<file path="config.mk">
export PLATFORM = ihp-sg13g2
export DESIGN_NAME = alu_issue_ctrl
export DESIGN_NICKNAME = d
export VERILOG_FILES = /design/src/rtl/alu_issue_pkg.sv /design/src/rtl/alu_issue_ctrl_flags.sv /design/src/rtl/alu_issue_ctrl.sv
export SDC_FILE = /design/constraint.sdc
export NUM_CORES = 1
export LEC_CHECK = 0
export BUFFER_PORTS_ARGS = -buffer_cell sg13g2_buf_2
export CORE_AREA = 20 20 83 86
export DETAILED_ROUTE_END_ITERATION = 6
export DIE_AREA = 0 0 103 106
export HOLD_SLACK_MARGIN = 0.15
export PLACE_DENSITY = 0.67
export SETUP_SLACK_MARGIN = 0.05
export SLEW_MARGIN = 40
export SYNTH_ARGS = -nofsm -noshare
export SYNTH_HDL_FRONTEND = slang
export SYNTH_SLANG_ARGS = --single-unit
</file>
<file path="constraint.sdc">
create_clock -name clk -period 0.8 [get_ports clk]
set_input_delay 0.08 -clock clk [delete_from_list [all_inputs] [get_ports clk]]
set_output_delay 0.08 -clock clk [all_outputs]
set_load 0.1 [all_outputs]
</file>
<file path="src/rtl/alu_issue_pkg.sv">
// Shared opcode constants and issue-FSM state encoding for alu_issue_ctrl.
package alu_issue_pkg;
  localparam logic [1:0] OP_ADD = 2'b00;
  localparam logic [1:0] OP_OR  = 2'b01;
  localparam logic [1:0] OP_SUB = 2'b10;
  localparam logic [1:0] OP_XOR = 2'b11;

  typedef enum logic [1:0] {IDLE = 2'd0, ISSUE = 2'd1, RESP = 2'd2} state_e;
endpackage

</file>
<file path="src/rtl/alu_issue_ctrl_flags.sv">
// Combinational carry/zero flags for an issued ALU op; used only under ALU_ISSUE_FLAGS_EN.
module alu_issue_flags
  import alu_issue_pkg::*;
#(
  parameter int N = 3
) (
  input  logic [N-1:0] acc_i,
  input  logic [N-1:0] opd_i,
  input  logic [1:0]   op_i,
  input  logic [N-1:0] alu_out_i,
  output logic         carry_o,
  output logic         zero_o
);
  logic [N:0] sum;

  assign sum = {1'b0, acc_i} + {1'b0, opd_i};

  always_comb begin
    carry_o = 1'b0;
    case (op_i)
      OP_ADD:  carry_o = (sum >> N) != '0;
      OP_SUB:  carry_o = acc_i < opd_i;
      default: carry_o = 1'b0;
    endcase
  end

  assign zero_o = (alu_out_i == '0);
endmodule

</file>
<file path="src/rtl/alu_issue_ctrl.sv">
// Command issuer/accumulator driving an external combinational ALU.
// Optional registered carry/zero flags under `ALU_ISSUE_FLAGS_EN.
module alu_issue_ctrl
  import alu_issue_pkg::*;
#(
  parameter int N = 3
) (
  input  logic         clk,
  input  logic         rst,
  input  logic         cmd_valid,
  output logic         cmd_ready,
  input  logic [1:0]   cmd_op,
  input  logic [N-1:0] cmd_operand,
  input  logic         cmd_load,
  input  logic         cmd_wb,
  input  logic         acc_clr,
  output logic [N-1:0] alu_in1,
  output logic [N-1:0] alu_in0,
  output logic [1:0]   alu_opcode,
  input  logic [N-1:0] alu_out,
  output logic         rsp_valid,
  input  logic         rsp_ready,
  output logic [N-1:0] rsp_data,
  output logic [N-1:0] acc
`ifdef ALU_ISSUE_FLAGS_EN
  ,
  output logic         rsp_carry,
  output logic         rsp_zero
`endif
);
  state_e       state_q, state_d;
  logic [N-1:0] opd_q, opd_d;
  logic         load_q, load_d, wb_q, wb_d;
  logic [N-1:0] res_q, res_d, acc_q, acc_d;
  logic [N-1:0] in1_q, in1_d, in0_q, in0_d;
  logic [1:0]   opc_q, opc_d;
  logic         accept;

  assign accept    = cmd_valid && (state_q == IDLE);
  assign cmd_ready = (state_q == IDLE) && !rst;
  assign rsp_valid = (state_q == RESP);
  assign rsp_data  = res_q;
  assign acc       = acc_q;
  assign alu_in1   = in1_q;
  assign alu_in0   = in0_q;
  assign alu_opcode = opc_q;

  always_comb begin
    state_d = state_q;
    case (state_q)
      IDLE:    if (cmd_valid) state_d = ISSUE;
      ISSUE:   state_d = RESP;
      RESP:    if (rsp_ready) state_d = IDLE;
      default: state_d = IDLE;
    endcase
  end

  always_comb begin
    opd_d  = opd_q;
    load_d = load_q;
    wb_d   = wb_q;
    res_d  = res_q;
    acc_d  = acc_q;
    in1_d  = in1_q;
    in0_d  = in0_q;
    opc_d  = opc_q;
    if (accept) begin
      opd_d  = cmd_operand;
      load_d = cmd_load;
      wb_d   = cmd_wb;
      // Loads never reach the ALU, so its drive registers keep their old values.
      if (!cmd_load) begin
        in1_d = acc_clr ? '0 : acc_q;
        in0_d = cmd_operand;
        opc_d = cmd_op;
      end
    end
    if (state_q == ISSUE) begin
      res_d = load_q ? opd_q : alu_out;
      if (load_q || wb_q) acc_d = res_d;
    end
    if (acc_clr) acc_d = '0;
  end

  always_ff @(posedge clk or posedge rst) begin
    if (rst) begin
      state_q <= IDLE;
      opd_q   <= '0;
      load_q  <= 1'b0;
      wb_q    <= 1'b0;
      res_q   <= '0;
      acc_q   <= '0;
      in1_q   <= '0;
      in0_q   <= '0;
      opc_q   <= '0;
    end else begin
      state_q <= state_d;
      opd_q   <= opd_d;
      load_q  <= load_d;
      wb_q    <= wb_d;
      res_q   <= res_d;
      acc_q   <= acc_d;
      in1_q   <= in1_d;
      in0_q   <= in0_d;
      opc_q   <= opc_d;
    end
  end

`ifdef ALU_ISSUE_FLAGS_EN
  logic fl_carry, fl_zero, carry_q, zero_q;

  alu_issue_flags #(.N(N)) u_flags (
    .acc_i     (in1_q),
    .opd_i     (in0_q),
    .op_i      (opc_q),
    .alu_out_i (alu_out),
    .carry_o   (fl_carry),
    .zero_o    (fl_zero)
  );

  always_ff @(posedge clk or posedge rst) begin
    if (rst) begin
      carry_q <= 1'b0;
      zero_q  <= 1'b0;
    end else if (state_q == ISSUE) begin
      carry_q <= load_q ? 1'b0 : fl_carry;
      zero_q  <= load_q ? (opd_q == '0) : fl_zero;
    end
  end

  assign rsp_carry = carry_q;
  assign rsp_zero  = zero_q;
`endif
endmodule

</file>
==> results of run 1 <==
-- metal layers --
layer / up-vias / routed length, um / part of all wire (%)
Metal2: 273 / 1750 / 58
Metal3: 4 / 1240 / 41
Metal1: 360 / - / -
Metal4: 0 / 31 / 1.0
Metal5: - / 0 / 0
-- sequential cells by signal, indices dropped and copies added (netlist names) --
signal / count
alu_in1: 3
alu_opcode: 2
wb_q: 1
rsp_data: 3
opd_q: 3
acc: 3
state_q: 2
alu_in0: 3
load_q: 1
-- cells in the final DEF (no fill, tap or decap), drive strengths merged --
| cell type | n |
|---|---|
| mux2 | 19 |
| or2 | 1 |
| nand2b | 2 |
| nor2b | 5 |
| nand2 | 2 |
| dfrbpq | 21 |
| buf | 46 |
| inv | 5 |
| a21oi | 3 |
| dlygate4sd3 | 10 |
| nor3 | 7 |
| nor2 | 2 |
| nand3b | 1 |
-- worst register-to-register path, stage by stage (launching register included) --
cell and delay [ns]:
dfrbpq_2 0.21, buf_1 0.09, nor2b_2 0.16, mux2_1 0.20
-- logic make-up after synthesis --
| family | Yosys count | share of synthesized area [%] |
|---|---|---|
| AO/OA/AOI/OAI | 3 | 1.69 |
| AND/OR/NAND/NOR | 20 | 11.7 |
| flip-flops | 21 | 63.7 |
| buffers and inverters | 3 | 1.57 |
| multiplexers | 19 | 21.3 |
-- final cells by class --
type,count,area (um^2)
clock buffer,5,45.4
fill,184,1440
multi-input combinational,42,602
inverter,2,12.7
timing repair buffer,51,619
sequential,21,1040
clock inverter,3,16.3
-- final timing paths --
path	from	to	slack, ns	cells after the start
setup / recovery	state_q[0]	cmd_ready	0.006	3
hold / removal	alu_out[2]	rsp_data[2]	0.20	3
setup reg to reg	state_q[1]	rsp_data[1]	0.006	3
hold reg to reg	acc[1]	acc[1]	0.30	2
max in group asynchronous	rst	rsp_data[0]	0.36	3
min in group asynchronous	rst	alu_in0[2]	0.24	2
-- stage by stage --
stage               cell area, um^2  hold WS (ns)  setup TNS [ns]  instances
floorplan                      1630         0.139         -0.0731         66
global placement               1940         0.248               0        100
detailed placement             1940         0.257               0        100
CTS                            2270         0.190        -0.00996        122
global route                   2330         0.183          -0.446        124
finish                         2330         0.202               0        124
-- power by group through the flow --
stage                     Combinational [uW]  Clock, uW  Sequential [uW]
final                                   2370        350             2250
after global routing                    2470        411             2300
after CTS                               2300        366             2260
after detailed placement                2090          0             2280
after global placement                  2080          0             2270
after floorplan                          723          0             3230
-- what timing repair did --
action	CTS	global route
endpoints found under the setup margin	12	27
hold buffers	10	0
gates resized for setup	12	9
setup buffers	4	2
pin swaps	6	3
hold endpoints to repair	17	0
cloned	0	0
==> results by group, run 1 <==
CTS
  – Clock sink total: 21
  – Num CTS Buffers: 5
  – Root Driver: buf_2
  – Clk Latency, worst-skew pair: 0.19 ns
  – Clk buf depth: 2
  – CTS tree: built
  – Worst-path clk slew: 0.06 ns
  – H-tree depth: 2

Synth
  – Synth top area share: 63.7%
  – Top post-synthesis cells by area: dfrbpq_1, mux2_1, nor3_1
  – Synth Register Bits: 21
  – Ys Warns: 1
  – Syn_nets: 81
  – Top-count cell post-synth: dfrbpq_1
  – Yosys top cell by area: dfrbpq_1
  – Top_reg_cell synth: dfrbpq_1
  – Sequential area share after synthesis: 63.7%
  – Post-synthesis cell type count: 15
  – Mean Syn Cell Area: 24.5 um^2
  – Syn Inst Count: 66
  – Post-Synthesis Cell Area: 1610 um^2
  – Commonest cells in the netlist: dfrbpq_1, mux2_1, nor3_1, nor2b_1, a21oi_1

Critical path
  – Kind of critical path: register to output port
  – Crit-path max cell delay: 0.22 ns
  – WP buf/inv: 2
  – Crit-path slowest cell: dfrbpq_2
  – CP most frequent cell: buf_8
  – Worst Path Max Fanout: 4
  – Worst path arrival time: 0.71 ns
  – Delay-heaviest family, CP: flip-flops
  – Critical path cell sequence: buf_8 > nor3_2 > buf_8
  – Crit end category: output port
  – CP Data Required Time: 0.72 ns
  – Worst setup SP type: register

Power and ir drop
  – Gate power share: 47.6%
  – Switch Pwr: 1940 uW
  – Int Pwr: 3040 uW
  – Max IR drop VDD: 13.9 mV
  – Pwr Total: 4970 uW
  – Sequential power share: 45.3%
  – Cell Pwr Density: 2130 nW/um^2
  – Leakage: 0.111 uW
  – Clock power share: 7.0%
  – Sw frac: 39.0%

Global route
  – Vias in the first global route: 728
  – Total grt overflow: 0
  – Total GRT Usage: 4.19%
  – Metal4 usage: 0%
  – Metal3 Use GR: 6.42%
  – GRT busiest layer: Metal2
  – Initial antenna violation count: 0
  – First-pass GRT wire length: 4600 um
  – Largest net degree at the start of global routing: 9
  – Metal2 usage: 11.0%

Finish
  – Layout cell share with drive strength beyond 1: 44.4%
  – Util after Layout: 61.8%
  – Layout net count: 138
  – Area added between synthesis and finish: 44.5%
  – Antenna Cells: 0

Drt
  – Wirelength per Cell: 24.4 um
  – Initial drt markers: 14
  – Via count: 637
  – DRC errors left: 0
  – Remaining antenna violation count: 0
  – First-pass detailed-route iteration total: 4
  – Final WL: 3020 um
  – Vias per cell: 5.14

Floorplan
  – CORE AREA: 3770 um^2
  – Die Footprint: 10900 um^2
  – Tapcell count: 0
  – Die Ht: 106 um
  – Die extent in x: 103 um
  – Initial core utilization: 42.8%
  – I/O pin count: 31
  – Rows: 16

STA
  – Relative slew slack: 91.4%
  – Final Slew Violations: 0
  – Final setup violation count: 0
  – Max Clock Skew: 0.00642 ns
  – Worst-Margin Slew: 0.216 ns
  – Fin crit share: 99.2%
  – Final hold vios: 0
  – Fmax: 1.26 GHz
  – RSZ-0062 raised after global routing: true
  – Number of max-fanout violations in the final report: 0
  – Worst Setup Slack, final: 0.00636 ns
  – Tmin final: 0.794 ns

Hold path
  – Min-Delay Path Class: primary input to register

Placed design
  – Number of port buffers: 30
  – Detailed Place HPWL: 2240 um
  – DP Worst Slack: 0.0434 ns
  – Gp weighted congestion: 0.506

Run
  – Maxcap violations: 0

Outcome
  – Status: complete, no violations
(Power assumes the default switching activity.)
==> run 2: changes to the inputs <==
--- a/config.mk
+++ b/config.mk
@@ -5,12 +5,12 @@
 export SDC_FILE = /design/constraint.sdc
 export NUM_CORES = 1
 export LEC_CHECK = 0
-export BUFFER_PORTS_ARGS = -buffer_cell sg13g2_buf_2
 export CORE_AREA = 20 20 83 86
 export DETAILED_ROUTE_END_ITERATION = 6
 export DIE_AREA = 0 0 103 106
+export DONT_BUFFER_PORTS = 1
 export HOLD_SLACK_MARGIN = 0.15
-export PLACE_DENSITY = 0.67
+export PLACE_DENSITY = 0.57
 export SETUP_SLACK_MARGIN = 0.05
 export SLEW_MARGIN = 40
 export SYNTH_ARGS = -nofsm -noshare
==> results by group, run 2 (synthesis results as in run 1) <==
Drt
  – Final WL: 3090 um
  – DRC errors left: 0
  – Wirelength per Cell: 26.6 um
  – Initial drt markers: 26
  – Via count: 627
  – Remaining antenna violation count: 0
  – Vias per cell: 5.41
  – First-pass detailed-route iteration total: 4

Floorplan
  – Initial core utilization: 42.8%
  – I/O pin count: 31
  – Die Footprint: 10900 um^2
  – Tapcell count: 0
  – Rows: 16
  – CORE AREA: 3770 um^2
  – Die Ht: 106 um
  – Die extent in x: 103 um

Global route
  – Largest net degree at the start of global routing: 9
  – Initial antenna violation count: 0
  – Total grt overflow: 0
  – First-pass GRT wire length: 4700 um
  – Vias in the first global route: 702
  – Total GRT Usage: 4.22%

Finish
  – Layout net count: 130
  – Layout cell share with drive strength beyond 1: 39.7%
  – Commonest non-fill, non-tap cells in the layout: buf_2, mux2_1, dfrbpq_1, dlygate4sd3_1, buf_1
  – Commonest non-fill, non-tap cell in the layout: buf_2
  – Area added between synthesis and finish: 40.6%
  – Antenna Cells: 0

Placed design
  – Gp weighted congestion: 0.498
  – Number of port buffers: 0
  – Detailed Place HPWL: 2290 um
  – DP Worst Slack: 0.0355 ns

Critical path
  – Critical path cell sequence: buf_1 > nor2b_2 > buf_2 > a21oi_2 > nor3_1
  – WP buf/inv: 2
  – Crit-path max cell delay: 0.22 ns
  – Worst Path Max Fanout: 4
  – Delay-heaviest family, CP: flip-flops
  – Worst setup SP type: register
  – Crit end category: register
  – CP Data Required Time: 0.86 ns
  – Crit-path slowest cell: dfrbpq_2
  – Reg-to-reg slack, setup: 0.01 ns
  – Worst path arrival time: 0.85 ns
  – Kind of critical path: register to register

STA
  – Number of max-fanout violations in the final report: 0
  – Setup_tns: 0 ns
  – RSZ-0062 raised after global routing: true
  – Relative slew slack: 91.0%
  – Fmax: 1.27 GHz
  – Worst Setup Slack, final: 0.0125 ns
  – Tmin final: 0.788 ns
  – Fin crit share: 98.4%
  – Worst-Margin Slew: 0.226 ns
  – Final hold vios: 0
  – Max Clock Skew: 0.00314 ns
  – Final setup violation count: 0
  – Final Slew Violations: 0

CTS
  – H-tree depth: 2
  – Clk Latency, worst-skew pair: 0.19 ns
  – Clk buf depth: 2
  – Worst-path clk slew: 0.06 ns
  – Clock sink total: 21
  – Num CTS Buffers: 5
  – Root Driver: buf_2
  – CTS tree: built

Power and ir drop
  – Pwr Total: 4980 uW
  – Leakage: 0.112 uW
  – Cell Pwr Density: 2190 nW/um^2
  – Max IR drop VDD: 12.1 mV

Outcome
  – Status: complete, no violations

Hold path
  – Min-Delay Path Class: primary input to asynchronous set/reset pin

Run
  – Maxcap violations: 0
run 2: cell types whose count changed in the layout (fill, tap and decap cells not counted), moves of 2 or more:
cell           change
nor3_2             +2
buf_2              -7
dlygate4sd3_1      +3
nor3_1             -2
buf_4              -5
run 2: worst paths after layout:
check,from,endpoint,depth (start not counted)
setup / recovery,state_q[1],acc[2],5
setup reg to reg,state_q[1],acc[2],5
max in group asynchronous,rst,alu_in1[2],2
hold / removal,rst,state_q[1],1
hold reg to reg,acc[1],acc[1],2
min in group clk,cmd_valid,alu_in0[0],3
run 2: layer usage:
| metal | wire (um) | track usage [%] | share of wire (%) |
|---|---|---|---|
| Metal4 | 7 | 0 | 0.23 |
| Metal3 | 1310 | 6.52 | 42 |
| Metal2 | 1770 | 11.0 | 57 |
| Metal5 | 0 | 0 | 0 |
run 2: timing repair:
action | CTS | global route
setup buffers | 6 | 2
pin swaps | 7 | 2
setup endpoints to repair | 13 | 24
hold endpoints to repair | 21 | 0
resized for setup | 13 | 5
hold buffers | 13 | 0
run 2: stage by stage:
stage,utilization [%],instance area (um^2),cells,hold WS (ns)
6_report,60.1,2270,116,0.165
5_1_grt,60.1,2270,116,0.171
4_1_cts,59.1,2230,114,0.161
3_5_place_dp,48.3,1820,87,0.144
3_3_place_gp,48.3,1820,87,0.145
2_1_floorplan,-,1630,66,0.139
run 2: final cells by class:
| cell class | instances | area (um^2) |
|---|---|---|
| fill | 189 | 1500 |
| sequential | 21 | 1040 |
| multi-input combinational | 42 | 619 |
| timing repair buffer | 43 | 539 |
| clock buffer | 5 | 45.4 |
| clock inverter | 3 | 16.3 |
| inverter | 2 | 10.9 |
run 2: power by group:
group	switching, uW	total, uW	internal [uW]
logic	1540	2370	833
registers	194	2250	2060
clock network	222	358	136
==> run 3: changes to the inputs <==
==> constraint.sdc (replaced) <==
create_clock -name clk -period 1 [get_ports clk]
set_input_delay 0.1 -clock clk [delete_from_list [all_inputs] [get_ports clk]]
set_output_delay 0.1 -clock clk [all_outputs]
set_load 0.1 [all_outputs]
==> results by group, run 3 (synthesis results as in run 1) <==
Outcome
  – Status: complete, no violations

STA
  – Fin crit share: 86.6%
  – Number of max-fanout violations in the final report: 0
  – Max Clock Skew: 0.00991 ns
  – Setup_tns: 0 ns
  – Final hold vios: 0
  – Relative slew slack: 90.8%
  – Tmin final: 0.866 ns
  – Fmax: 1.16 GHz
  – Final Slew Violations: 0
  – RSZ-0062 raised after global routing: false
  – Worst-Margin Slew: 0.231 ns
  – Final setup violation count: 0

CTS
  – Clk Latency, worst-skew pair: 0.19 ns
  – CTS tree: built
  – Worst-path clk slew: 0.07 ns
  – Num CTS Buffers: 5
  – H-tree depth: 2
  – Root Driver: buf_2
  – Clock sink total: 21
  – Clk buf depth: 2
  – Post CTS Setup Buffer Count: 0

Critical path
  – Worst setup SP type: register
  – Crit-path max cell delay: 0.24 ns
  – Crit end category: output port
  – Worst path depth: 2
  – Crit-path slowest cell: dfrbpq_1
  – CP Data Required Time: 0.90 ns
  – Worst path arrival time: 0.77 ns
  – Worst Path Max Fanout: 5
  – Kind of critical path: register to output port
  – Delay-heaviest family, CP: flip-flops
  – Reg-to-reg slack, setup: 0.15 ns
  – Critical path cell sequence: nor3_2 > buf_2
  – WP buf/inv: 1
  – Cells on worst reg2reg path: 4

Global route
  – Total GRT Usage: 3.85%
  – Initial antenna violation count: 0
  – Largest net degree at the start of global routing: 9
  – Vias in the first global route: 662
  – Total grt overflow: 0
  – First-pass GRT wire length: 4330 um

Finish
  – Commonest non-fill, non-tap cell in the layout: buf_2
  – Layout net count: 119
  – Fin cells: 105
  – Filler instances: 211
  – Layout cell share with drive strength beyond 1: 27.6%
  – Area added between synthesis and finish: 27.8%
  – Antenna Cells: 0
  – Commonest non-fill, non-tap cells in the layout: buf_2, dfrbpq_1, mux2_1, dlygate4sd3_1, nor3_1

Power and ir drop
  – Pwr Total: 3740 uW
  – Leakage: 0.120 uW
  – Max IR drop VDD: 6.84 mV
  – Cell Pwr Density: 1810 nW/um^2

Drt
  – Remaining antenna violation count: 0
  – Wirelength per Cell: 26.8 um
  – DRC errors left: 0
  – Initial drt markers: 25
  – Final WL: 2810 um
  – Vias per cell: 5.56
  – First-pass detailed-route iteration total: 3
  – Via count: 584

Placed design
  – Number of port buffers: 0
  – Gp weighted congestion: 0.499
  – Detailed Place HPWL: 2160 um
  – Placed cells: 84

Floorplan
  – Die Ht: 106 um
  – I/O pin count: 31
  – Tapcell count: 0
  – Die Footprint: 10900 um^2
  – Initial core utilization: 42.8%
  – Die extent in x: 103 um
  – CORE AREA: 3770 um^2
  – Rows: 16

Run
  – Maxcap violations: 0

Hold path
  – Min-Delay Path Class: primary input to asynchronous set/reset pin
run 3: cell types whose count changed in the layout (fill, tap and decap cells not counted), moves of 2 or more:
cell	before	now
a21oi_1	1	3
a21oi_2	2	0
buf_1	8	1
buf_8	4	0
dfrbpq_1	15	20
dfrbpq_2	6	1
nor3_1	2	6
nor3_2	5	1
run 3: cell type report:
cell class | instances | area (um^2) | area share [%]
clock buffers | 5 | 45.4 | 2.20
clock inverters | 3 | 16.3 | 0.792
inverters | 2 | 10.9 | 0.528
multi-input cells | 42 | 572 | 27.7
flip-flops and latches | 21 | 1030 | 50.0
repair buffers | 32 | 388 | 18.8
run 3: metrics by stage:
step	area [um^2]	hold WS, ns	utilization [%]	worst slack [ns]
6_report	2060	0.171	54.7	0.134
5_1_grt	2060	0.185	54.7	0.0774
4_1_cts	2060	0.171	54.5	0.0648
3_5_place_dp	1780	0.165	47.2	0.175
3_3_place_gp	1780	0.165	47.2	0.198
2_1_floorplan	1630	0.159	-	0.0910
run 3: timing repair:
action / 4_1_cts / 5_1_grt
endpoints found under the setup margin: 0 / 1
hold buffers: 13 / 0
resized for setup: 0 / 2
endpoints found under the hold margin: 21 / 0
run 3: metal layers:
layer / track usage (%) / vias up / wire length [um]
Metal1: - / 324 / -
Metal2: 9.98 / 260 / 1580
Metal3: 6.02 / 0 / 1230
Metal4: 0 / 0 / 0
Metal5: 0 / - / 0
run 3: report_power, final:
part | switching [uW] | internal [uW]
clock network | 176 | 109
registers | 156 | 1630
logic | 1150 | 514
run 3: path summary, 6_finish.rpt:
| kind | startpoint | to |
|---|---|---|
| setup / recovery | state_q[0] | cmd_ready |
| hold reg to reg | acc[0] | acc[0] |
| max in group asynchronous | rst | opd_q[0] |
| setup reg to reg | state_q[0] | alu_opcode[0] |
| min in group clk | cmd_valid | alu_in0[1] |
| hold / removal | rst | state_q[0] |
